### src/rtl/cache_miss_controller.sv
// Miss controller for the direct-mapped data cache: tag lookup, block fetch with
// optional timeout, line fill and read, plus saturating hit/miss/access statistics.
module cache_miss_controller #(
    parameter int unsigned ADDR_W      = 15,
    parameter int unsigned OFFSET_W    = 2,
    parameter int unsigned COUNT_W     = 16,
    parameter int unsigned MEM_TIMEOUT = 64
) (
    input  logic               clk,
    input  logic               clear_n,
    input  logic               req,
    input  logic [ADDR_W-1:0]  addr,
    input  logic               hit,
    output logic [ADDR_W-1:0]  lookup_addr,
    output logic               mem_req,
    output logic [ADDR_W-1:0]  mem_addr,
    input  logic               mem_valid,
    output logic               ready,
    output logic               cache_write,
    output logic               cache_read,
    output logic               done,
    output logic               err,
    input  logic               stat_clear,
    output logic [COUNT_W-1:0] hit_count,
    output logic [COUNT_W-1:0] miss_count,
    output logic [COUNT_W-1:0] acc_count
);

    localparam int unsigned TO_W = (MEM_TIMEOUT > 0) ? $clog2(MEM_TIMEOUT + 1) : 1;

    typedef enum logic [2:0] {
        StIdle,
        StLookup,
        StMemWait,
        StFill,
        StRead,
        StAbort
    } state_e;

    state_e            state_q, state_d;
    logic [ADDR_W-1:0] addr_q;
    logic [TO_W-1:0]   to_q, to_d;
    logic              timed_out;

    // Zero timeout means wait for the memory forever.
    assign timed_out = (MEM_TIMEOUT != 0) && (to_q == TO_W'(MEM_TIMEOUT - 1));

    always_comb begin
        state_d = state_q;
        to_d    = to_q;
        unique case (state_q)
            StIdle:   if (req) state_d = StLookup;
            StLookup: begin
                if (hit) begin
                    state_d = StRead;
                end else begin
                    state_d = StMemWait;
                    to_d    = '0;
                end
            end
            StMemWait: begin
                to_d = to_q + 1'b1;
                if (mem_valid)      state_d = StFill;
                else if (timed_out) state_d = StAbort;
            end
            StFill:   state_d = StRead;
            StRead:   state_d = StIdle;
            StAbort:  state_d = StIdle;
            default:  state_d = StIdle;
        endcase
    end

    always_ff @(posedge clk or negedge clear_n) begin
        if (!clear_n) begin
            state_q <= StIdle;
            addr_q  <= '0;
            to_q    <= '0;
        end else begin
            state_q <= state_d;
            to_q    <= to_d;
            if (state_q == StIdle && req) addr_q <= addr;
        end
    end

    always_comb begin
        ready       = 1'b0;
        mem_req     = 1'b0;
        cache_write = 1'b0;
        cache_read  = 1'b0;
        done        = 1'b0;
        err         = 1'b0;
        unique case (state_q)
            StIdle:    ready = 1'b1;
            StMemWait: mem_req = 1'b1;
            StFill:    cache_write = 1'b1;
            StRead: begin
                cache_read = 1'b1;
                done       = 1'b1;
            end
            StAbort: begin
                err  = 1'b1;
                done = 1'b1;
            end
            default: ;
        endcase
    end

    assign lookup_addr = addr_q;
    assign mem_addr    = {addr_q[ADDR_W-1:OFFSET_W], {OFFSET_W{1'b0}}};

    // Counters saturate at all-ones; stat_clear beats a same-cycle increment.
    always_ff @(posedge clk or negedge clear_n) begin
        if (!clear_n) begin
            hit_count  <= '0;
            miss_count <= '0;
            acc_count  <= '0;
        end else if (stat_clear) begin
            hit_count  <= '0;
            miss_count <= '0;
            acc_count  <= '0;
        end else begin
            if (state_q == StLookup && hit && !(&hit_count)) hit_count <= hit_count + 1'b1;
            if (state_q == StLookup && !hit && !(&miss_count)) miss_count <= miss_count + 1'b1;
            if (state_q == StRead && !(&acc_count)) acc_count <= acc_count + 1'b1;
        end
    end

endmodule

### config.mk
export PLATFORM = ihp-sg13g2
export DESIGN_NAME = cache_miss_controller
export DESIGN_NICKNAME = d
export VERILOG_FILES = /design/src/rtl/cache_miss_controller.sv
export SDC_FILE = /design/constraint.sdc
export NUM_CORES = 1
export LEC_CHECK = 0
export BUFFER_PORTS_ARGS = -buffer_cell sg13g2_buf_2
export CAP_MARGIN = 25
export CORE_ASPECT_RATIO = 0.6
export CORE_MARGIN = 20
export CORE_UTILIZATION = 49
export DETAILED_ROUTE_END_ITERATION = 8
export GPL_ROUTABILITY_DRIVEN = 0
export GPL_TIMING_DRIVEN = 0
export PLACE_DENSITY = 0.78
export REMOVE_ABC_BUFFERS = 1
export SYNTH_ARGS = -nofsm -noshare
export SYNTH_HDL_FRONTEND = slang
export SYNTH_SLANG_ARGS = --single-unit
export TNS_END_PERCENT = 20
### constraint.sdc
create_clock -name clk -period 1.1 [get_ports clk]
set_input_delay 0.11 -clock clk [delete_from_list [all_inputs] [get_ports clk]]
set_output_delay 0.11 -clock clk [all_outputs]
set_load 0.02 [all_outputs]
==> impl_metrics.json, run 1 <==
{
  "totalWireLength_mm": 17.17,
  "fp.dieH_um": 132.2,
  "status": "finished with violations",
  "drive_gt1_share_pct": 34.81,
  "utilization_pct": 71.26,
  "avgRoutedWirePerCell_um": 29.30,
  "first_pass_iters": 4,
  "r2r-start": "hit_count[0]",
  "antenna_left": 0,
  "cts_tree": "done",
  "period_share_pct": 114.0,
  "die_x_um": 193.7,
  "peakVddDrop_v": 0.006987,
  "synthTopCellsByArea": "dfrbpq_1 52%, mux2_1 7.8%, nor2_1 4.5%",
  "yosys_warnings": 1,
  "finalSetupViolCount": 30,
  "area_growth_pct": 36.64,
  "multi_input_area_um2": 3213,
  "synthCells": 417,
  "cts_sinks": 73,
  "via_per_inst": 6.430,
  "synth_common_cells": "73 x dfrbpq_1, 43 x nor2_1, 32 x a21oi_1",
  "post-place-cells": 523,
  "synth_top_area_share_pct": 51.52,
  "cp_slowest_cell": "or4_1",
  "syn_avg_cell_area_um2": 16.65,
  "p_per_area_nw_per_um2": 1001,
  "post-dp-hpwl_mm": 11.93,
  "ys_types": 29,
  "critPathRequiredTime_ns": 1.28,
  "drt-metal2-wl_mm": 8.394,
  "grt_usage_pct": 8.452,
  "drv_cap": 0,
  "row_count": 23,
  "grt_pass1_vias": 3620,
  "ys_seq_area_share_pct": 51.52,
  "path_max_fanout": 7,
  "drv_fanout": 1,
  "fin_ws_ns": -0.1540,
  "rsz0062_at_grt": "yes",
  "clk_pin_slew_worst_paths_ns": 0.03,
  "arrival_ns": 1.43,
  "grt_max_degree": 17,
  "pin_count": 105,
  "crit_path_cell_trace": "nand2_2, or4_1, buf_8, nor4_2, mux2_1",
  "postPlaceCellArea_um2": 7884,
  "cp-end-kind": "flip-flop",
  "grt_overflow_total": 0,
  "num_antenna_cells": 0,
  "antenna_found_initial": 0,
  "fin_nets": 602,
  "drt_iter0_markers": 304,
  "metal3_length_mm": 8.233,
  "cts_buffers": 17,
  "fillers": 599,
  "finalInstanceArea_um2": 9486,
  "max_freq_ghz": 0.7974,
  "die_area_um2": 25600,
  "synth_most_common_cell": "dfrbpq_1",
  "hold_path.class": "input pin to flip-flop",
  "drv_slew": 0,
  "finalHoldViolCount": 0,
  "p_leak_nw": 313.4,
  "fin_cells": 586,
  "fin_crit_ns": 1.254,
  "power_mw": 9.493,
  "synthFlopType": "dfrbpq_1",
  "path_class": "flip-flop to flip-flop",
  "slew-limit-headroom_pct": 86.83,
  "synth_area_um2": 6942,
  "cpPeakStageDelay_ns": 0.30,
  "regArea_um2": 3618,
  "ctsRootBufferMaster": "buf_8",
  "violations": "max-fanout violations, negative setup slack",
  "nWellTaps": 0,
  "routed-wl-metal4_um": 533,
  "num_vias": 3768,
  "drc": 0,
  "skew_ns": 0.004950,
  "cts_max_level": 4,
  "worst_pin_slew_ns": 0.3303,
  "setup_tns_ns": -2.116,
  "initial_core_util_pct": 52.15,
  "worst_setup_path_start_kind": "flip-flop",
  "synth_seq_cells": 73,
  "core_um2": 13310,
  "crit_path_start": "hit_count[0]",
  "synth_top_cell_by_area": "dfrbpq_1",
  "clock_latency_ns": 0.29,
  "ctsLongestPathBuffers": 2,
  "grt_pass1_wl_mm": 24.59,
  "portBuffers": 102,
  "min-delay-start": "addr[9]"
}
-- cells in the final DEF, fill, tap and decap left out, types with 6 or more instances in the layout --
| master | n |
|---|---|
| buf_2 | 108 |
| dfrbpq_1 | 50 |
| buf_1 | 41 |
| nor2_1 | 38 |
| inv_1 | 34 |
| a21oi_1 | 31 |
| mux2_1 | 30 |
| nor3_1 | 24 |
| dfrbpq_2 | 23 |
| nand4_1 | 22 |
| o21ai_1 | 21 |
| nand2_1 | 18 |
| buf_16 | 16 |
| nor4_2 | 13 |
| nand3_1 | 12 |
| dlygate4sd3_1 | 12 |
| nor2b_1 | 10 |
| nor3_2 | 9 |
| buf_4 | 8 |
| nand2_2 | 6 |
| and4_1 | 6 |
-- power breakdown --
group | internal, mW | total (mW) | switching, mW
clock network | 2.19 | 3.09 | 0.897
registers | 4.16 | 4.39 | 0.231
logic | 0.885 | 2.01 | 1.13
-- worst max-delay path, delay by kind of cell (launching register included) --
kind                   cells  cell delay [ns]
buffers and inverters      1             0.12
and+or+nand+nor            3             0.60
DFF                        1             0.25
muxes                      1             0.19
-- timing repair --
item	in CTS	in global routing
hold buffers	8	4
setup buffers	21	7
cloned	0	0
gates resized for setup	43	42
pin swaps	15	22
setup endpoints to repair	64	49
hold endpoints to repair	8	4
-- cell type report --
cell class	count	area share, %
multi-input combinational	284	33.88
clock buffer	17	7.900
tie	2	0.1530
inverter	30	1.779
timing repair buffer	173	17.75
clock inverter	7	0.4017
sequential	73	38.14
-- metal layers --
layer / GRT usage, % / part of all wire [%] / vias to the layer above
Metal1: - / - / 1868
Metal3: 14.72 / 48 / 129
Metal5: 0 / 0.064 / -
Metal4: 0 / 3.1 / 4
Metal2: 19.55 / 49 / 1767
-- worst paths after layout --
kind,slack [ns],endpoint,depth (start not counted)
worst min-delay path,0.02,lookup_addr[9],2
worst min register to register,0.31,hit_count[7],2
min in group asynchronous,0.17,miss_count[5],2
max in group asynchronous,0.40,lookup_addr[9],4
worst max register to register,-0.15,hit_count[11],5
worst max-delay path,-0.15,hit_count[11],5
-- per-stage QoR --
stage / setup WS (ns) / hold WS (ns)
after floorplan: -0.2883 / 0.1627
after global placement: -0.3578 / 0.2968
after detailed placement: -0.3870 / 0.3015
after CTS: -0.1072 / 0.0003394
after global routing: -0.1956 / 0.0009448
final: -0.1540 / 0.01771
-- sequential cells by signal, summed over array words and instances (netlist names) --
name	flops
hit_count	16
acc_count	16
lookup_addr	15
miss_count	16
state_q	3
to_q	7
-- kinds of logic after synthesis --
family          synth area share [%]
compound gates                 8.415
xor+xnor                      0.4182
buf+inv                        5.567
flops                          51.52
mux                            7.841
other cells                   0.1045
simple gates                   26.14
No activity file was read; power rests on OpenSTA's default activity.
==> inputs of run 2 (changes only) <==
--- a/config.mk
+++ b/config.mk
@@ -5,11 +5,13 @@
 export SDC_FILE = /design/constraint.sdc
 export NUM_CORES = 1
 export LEC_CHECK = 0
+export ABC_AREA = 1
 export BUFFER_PORTS_ARGS = -buffer_cell sg13g2_buf_2
 export CAP_MARGIN = 25
 export CORE_ASPECT_RATIO = 0.6
 export CORE_MARGIN = 20
 export CORE_UTILIZATION = 49
+export CTS_CLUSTER_SIZE = 8
 export DETAILED_ROUTE_END_ITERATION = 8
 export GPL_ROUTABILITY_DRIVEN = 0
 export GPL_TIMING_DRIVEN = 0
==> constraint.sdc (replaced) <==
create_clock -name clk -period 1.1 [get_ports clk]
set_input_delay 0.11 -clock clk [delete_from_list [all_inputs] [get_ports clk]]
set_output_delay 0.11 -clock clk [all_outputs]
set_load 0.05 [all_outputs]
==> run 2 against run 1 <==
Effect of this change:
- the flow still finishes with violations (max-fanout violations, negative setup slack)
- via count increased by 15%
- synthesized cell count increased by 21%
- area after synthesis grew 4.2%
- register-to-register slack got worse by 0.49 ns
- setup slack lost 0.49 ns
- utilization increased by 1.5 points
- sequential power hardly changed
- critical path depth increased by 17
- worst hold slack barely moved
- design area is 8.9% higher
- global-route usage grew 1.3 points
- sequential share of layout area shrank 3.3 points
- highest routed layer unchanged
==> impl_metrics.json, run 2 <==
{
  "layout_commonest_cell": "buf_1",
  "ctsRootBufferMaster": "buf_8",
  "syn_avg_cell_area_um2": 14.32,
  "setup_tns_ns": -28.71,
  "ys_seq_area_share_pct": 49.45,
  "synthCells": 505,
  "drive_gt1_share_pct": 31.41,
  "reg_top3": "acc_count (16), hit_count (16), miss_count (16)",
  "violations": "max-fanout violations, negative setup slack",
  "crit_path_cell_trace": "nand2_2, buf_1, buf_1, buf_1, buf_1, buf_1, buf_1, buf_1, buf_1, buf_1, buf_1, buf_1, buf_1, buf_1, buf_1, buf_1, buf_1, nor2_2, nor2_1, nor3_2, nand2_1, nand2_1",
  "synth_most_common_cell": "nand2_1",
  "worst_setup_path_start_kind": "flip-flop",
  "rsz0062_at_grt": "yes",
  "path_class": "flip-flop to flip-flop",
  "fin_cells": 745,
  "critical_path_depth": 22,
  "synthFlopType": "dfrbpq_1",
  "regArea_um2": 3602,
  "via_per_inst": 5.835,
  "die_x_um": 196.8,
  "synth_top_cell_by_area": "dfrbpq_1",
  "postPlaceCellArea_um2": 8105,
  "worstRegToRegCells": 22,
  "crit_top_cell": "buf_1",
  "grt_overflow_total": 0,
  "cp_slowest_cell": "dfrbpq_2",
  "nWellTaps": 0,
  "peakVddDrop_v": 0.01076,
  "fin_nets": 761,
  "cp-end-kind": "flip-flop",
  "num_vias": 4347,
  "multi_input_area_um2": 3222,
  "r2r-start": "acc_count[0]",
  "initial_core_util_pct": 50.95,
  "avgRoutedWirePerCell_um": 25.91,
  "cts_buffers": 17,
  "grt_pass1_wl_mm": 29.48,
  "critPathRequiredTime_ns": 1.28,
  "hold_path.class": "input pin to flip-flop",
  "synth_top_area_share_pct": 49.45,
  "num_antenna_cells": 0,
  "grt_pass1_vias": 4365,
  "antenna_found_initial": 0,
  "clk_pin_slew_worst_paths_ns": 0.03,
  "fin_crit_ns": 1.748,
  "drv_fanout": 1,
  "fillers": 641,
  "arrival_ns": 1.92,
  "p_per_area_nw_per_um2": 1009,
  "drt_iter0_markers": 303,
  "finalSetupViolCount": 67,
  "cts_tree": "done",
  "worst_pin_slew_ns": 0.5508,
  "cts_max_level": 4,
  "r2r_slack_ns": -0.65,
  "antenna_left": 0,
  "drv_slew": 0,
  "finalHoldViolCount": 0,
  "core_um2": 14200,
  "die_area_um2": 26400,
  "grt_max_degree": 17,
  "crit_path_start": "acc_count[0]",
  "status": "finished with violations",
  "finalInstanceArea_um2": 10330,
  "drv_cap": 0,
  "cpPeakStageDelay_ns": 0.19,
  "skew_ns": 0.003912,
  "ctsLongestPathBuffers": 2,
  "fin_ws_ns": -0.6475,
  "ys_types": 21,
  "yosys_warnings": 1,
  "crit_buf_inv": 16,
  "grt_usage_pct": 9.776,
  "synth_common_cells": "112 x nand2_1, 73 x dfrbpq_1, 62 x nor2_1",
  "synth_area_um2": 7232,
  "fp.dieH_um": 134.1,
  "max_freq_ghz": 0.5722,
  "slew-limit-headroom_pct": 78.03,
  "critPathTopFamily": "buffers and inverters",
  "clock_latency_ns": 0.29,
  "portBuffers": 102,
  "path_max_fanout": 2,
  "totalWireLength_mm": 19.31,
  "p_leak_nw": 324.2,
  "period_share_pct": 158.9,
  "post-dp-hpwl_mm": 12.20,
  "area_growth_pct": 42.87,
  "first_pass_iters": 4,
  "synth_seq_cells": 73,
  "synthTopCellsByArea": "dfrbpq_1 49%, nand2_1 11%, nor2_1 6.2%",
  "layout_common_cells": "113 x buf_1, 109 x buf_2, 80 x nand2_1",
  "row_count": 24,
  "worstSetupEndpoint": "acc_count[3]",
  "post-place-cells": 612,
  "pin_count": 105,
  "reg2reg_to": "acc_count[3]",
  "cts_sinks": 73,
  "drc": 0
}
-- run 2: cell count changes in the layout (fill, tap and decap cells not counted), sizes merged, moves of 18 or more --
cell and change:
buf +75, nor3 +18, inv +31, nand2 +96, nand3 +37, nor2 +19
a21oi -22
-- run 2: how the worst min path moves through the flow --
stage,startpoint,endpoint,cells after the start
after floorplan,stat_clear,acc_count[15],1
after global placement,to_q[5],to_q[5],2
after detailed placement,to_q[6],to_q[6],2
after CTS,addr[2],lookup_addr[2],2
after global routing,addr[2],lookup_addr[2],2
final,addr[2],lookup_addr[2],2
-- run 2: stage by stage --
step | total power, mW | hold WS (ns) | util, % | worst slack [ns]
6_report | 10.42 | 0.01763 | 72.79 | -0.6475
5_1_grt | 10.76 | 0.001114 | 72.79 | -0.7625
3_3_place_gp | 6.763 | 0.2698 | 55.20 | -0.9593
4_1_cts | 10.34 | 0.0003886 | 71.50 | -0.6294
2_1_floorplan | 6.038 | 0.1627 | - | -0.7814
3_5_place_dp | 6.882 | 0.2889 | 57.09 | -1.223
-- run 2: timing repair --
item | in CTS | in global routing
endpoints found under the hold margin | 8 | 4
setup buffers | 121 | 13
endpoints found under the setup margin | 68 | 69
gates resized for setup | 69 | 56
pin swaps | 29 | 36
hold buffers | 8 | 4
-- run 2: power breakdown --
group          switching (mW)  internal [mW]
registers               0.215           4.20
logic                    1.90          0.982
clock network           0.933           2.19
-- run 2: routing by layer --
layer   vias up  GRT usage, %  wire, um
Metal3      183         14.76      8049
Metal2     2017         25.31     10210
Metal4        4        0.5027      1017
Metal1     2143             -         -
Metal5        -             0        29
-- run 2: area by class of cell --
class                   instances  share of cell area, %
tie cells                       2                 0.1405
multi-input cells             337                  31.19
clock inverters                 7                 0.3687
flip-flops and latches         73                  34.86
repair buffers                248                  22.67
clock buffers                  17                  7.252
inverters                      61                  3.529
-- run 2: cells by family (layout without fill, tap and decap cells) --
family | Yosys count | in the layout | share of synthesized area, %
other | 1 | 2 | 0.1004
AO/OA/AOI/OAI | 19 | 19 | 2.383
buffers and inverters | 94 | 333 | 9.182
flip-flops | 73 | 73 | 49.45
multiplexers | 15 | 15 | 3.763
AND/OR/NAND/NOR | 303 | 303 | 35.12
-- run 2: worst reg2reg max path: cells and delay by family (launching register included) --
family | cells | stage delay, ns
and+or+nand+nor | 6 | 0.38
buffers and inverters | 16 | 1.08
DFF | 1 | 0.19
==> inputs of run 3 (changes only) <==
--- a/config.mk
+++ b/config.mk
@@ -10,12 +10,11 @@
 export CAP_MARGIN = 25
 export CORE_ASPECT_RATIO = 0.6
 export CORE_MARGIN = 20
-export CORE_UTILIZATION = 49
+export CORE_UTILIZATION = 30
 export CTS_CLUSTER_SIZE = 8
 export DETAILED_ROUTE_END_ITERATION = 8
 export GPL_ROUTABILITY_DRIVEN = 0
 export GPL_TIMING_DRIVEN = 0
-export PLACE_DENSITY = 0.78
 export REMOVE_ABC_BUFFERS = 1
 export SYNTH_ARGS = -nofsm -noshare
 export SYNTH_HDL_FRONTEND = slang
==> run 3 against run 2 <==
Effect of this change:
- the flow still finishes with violations (max-fanout violations, negative setup slack)
- fmax decreased by 4.9%
- power rose by 1.4%
- clock skew is 0.0016 ns higher
- critical path depth down 6
- sequential cell count did not move
- first-iteration DRC count down 33%
- utilization decreased by 28 points
- worst hold slack better by 0.023 ns
- highest routed layer unchanged
==> impl_metrics.json, run 3 (synthesis results as in run 2) <==
{
  "status": "finished with violations",
  "violations": "max-fanout violations, negative setup slack",
  "metal3_length_mm": 8.899,
  "clk_pin_slew_worst_paths_ns": 0.03,
  "grt_max_degree": 17,
  "worst_pin_slew_ns": 0.3391,
  "area_growth_pct": 45.56,
  "slew-limit-headroom_pct": 86.47,
  "layout_commonest_cell": "buf_1",
  "fillers": 1433,
  "cts_tree": "done",
  "p_seq_share_pct": 42.0,
  "pwr-share-comb_pct": 28.3,
  "reg_top3": "acc_count (16), hit_count (16), miss_count (16)",
  "drc": 0,
  "totalWireLength_mm": 19.84,
  "fin_ws_ns": -0.7377,
  "worstRegToRegCells": 16,
  "first_pass_iters": 5,
  "max_freq_ghz": 0.5442,
  "grt_usage_pct": 6.810,
  "portBuffers": 102,
  "drv_slew": 0,
  "post-dp-hpwl_mm": 13.44,
  "cp-end-kind": "flip-flop",
  "drt-metal2-wl_mm": 10.12,
  "ctsLongestPathBuffers": 2,
  "routed-wl-metal4_um": 807,
  "finalHoldViolCount": 0,
  "row_count": 31,
  "p_leak_nw": 880.6,
  "fp.dieH_um": 160.3,
  "regArea_um2": 3603,
  "multi_input_area_um2": 3279,
  "clock_latency_ns": 0.29,
  "grt_pass1_wl_mm": 30.18,
  "finalInstanceArea_um2": 10530,
  "path_max_fanout": 8,
  "antenna_found_initial": 0,
  "p_per_area_nw_per_um2": 1004,
  "peakVddDrop_v": 0.01908,
  "drt_iter0_markers": 204,
  "hold_path.class": "input pin to flip-flop",
  "num_antenna_cells": 0,
  "postPlaceCellArea_um2": 8127,
  "grt_overflow_total": 0,
  "cts_buffers": 17,
  "antenna_left": 0,
  "p_int_mw": 7.472,
  "cts_max_level": 4,
  "arrival_ns": 2.01,
  "grt_pass1_vias": 4317,
  "drv_cap": 0,
  "p_sw_mw": 3.094,
  "layout_common_cells": "110 x buf_1, 108 x buf_2, 68 x nand2_1",
  "finalSetupViolCount": 50,
  "skew_ns": 0.005540,
  "worst_setup_path_start_kind": "flip-flop",
  "nWellTaps": 0,
  "num_vias": 4209,
  "core_um2": 23450,
  "path_class": "flip-flop to flip-flop",
  "holdPathStages": 3,
  "drive_gt1_share_pct": 33.38,
  "clkPwrFrac_pct": 29.7,
  "fin_crit_ns": 1.838,
  "utilization_pct": 44.88,
  "fin_nets": 762,
  "cts_sinks": 73,
  "via_per_inst": 5.642,
  "die_area_um2": 38540,
  "pin_count": 105,
  "period_share_pct": 167.1,
  "avgRoutedWirePerCell_um": 26.60,
  "switching_share_pct": 29.28,
  "die_x_um": 240.4,
  "rsz0062_at_grt": "yes",
  "drv_fanout": 1,
  "ctsRootBufferMaster": "buf_8",
  "initial_core_util_pct": 30.83,
  "critPathRequiredTime_ns": 1.27
}
==> run 3: routing by layer <==
| metal | share of wire (%) | vias to the layer above | GRT usage [%] |
|---|---|---|---|
| Metal5 | 0.045 | - | 0 |
| Metal4 | 4.1 | 2 | 0.1476 |
| Metal3 | 45 | 141 | 11.07 |
| Metal2 | 51 | 1913 | 16.65 |
| Metal1 | - | 2153 | - |
==> run 3: path summary, 6_finish.rpt <==
| kind | startpoint | to | slack, ns |
|---|---|---|---|
| worst min-delay path | mem_valid | state_q[1] | 0.04 |
| worst max-delay path | hit_count[1] | hit_count[8] | -0.74 |
| max in group asynchronous | clear_n | state_q[1] | 0.36 |
| worst min register to register | to_q[5] | to_q[5] | 0.28 |
| worst max register to register | hit_count[1] | hit_count[8] | -0.74 |
| min in group asynchronous | clear_n | miss_count[7] | 0.25 |
==> run 3: what timing repair did <==
item,in CTS,in global routing
endpoints found under the hold margin,10,5
setup buffers,118,11
hold buffers,10,5
resized for setup,81,66
endpoints found under the setup margin,68,71
pin swaps,32,24
==> run 3: cell type report <==
cell class / instances / share of cell area, %
inverters: 61 / 3.637
repair buffers: 249 / 23.37
multi-input cells: 337 / 31.14
flip-flops and latches: 73 / 34.23
tie cells: 2 / 0.1379
clock buffers: 17 / 7.118
clock inverters: 7 / 0.3619
==> run 3: worst max-delay path: stages, from the launching register on <==
cell,delay (ns)
dfrbpq_2,0.19
nand2_2,0.07
nor3_2,0.11
buf_1,0.09
nand4_1,0.18
nor3_2,0.14
nand4_1,0.11
buf_2,0.11
nor3_2,0.09
nand3_1,0.13
nand2_2,0.07
buf_8,0.08
buf_16,0.07
nand2_2,0.06
buf_8,0.11
nand2_2,0.03
nand2_1,0.05
==> run 3: through the flow <==
| stage | TNS (ns) | total power, mW | hold slack, ns | std cells | worst slack [ns] |
|---|---|---|---|---|---|
| after floorplan | -43.01 | 6.038 | 0.1627 | 473 | -0.7814 |
| after global placement | -59.18 | 6.797 | 0.2700 | 575 | -1.040 |
| final | -29.07 | 10.57 | 0.04078 | 746 | -0.7377 |
| after global routing | -35.54 | 10.93 | 0.008648 | 746 | -0.8356 |
| after detailed placement | -56.55 | 6.898 | 0.2726 | 615 | -1.387 |
| after CTS | -29.53 | 10.39 | 0.0006798 | 755 | -0.6722 |
==> run 3: power groups by stage <==
stage	Combinational [mW]	Sequential (mW)	Clock, mW
2_1_floorplan	0.734	5.30	0
3_3_place_gp	2.38	4.42	0
3_5_place_dp	2.47	4.43	0
4_1_cts	2.77	4.42	3.20
5_1_grt	3.15	4.48	3.31
6_report	2.99	4.44	3.14
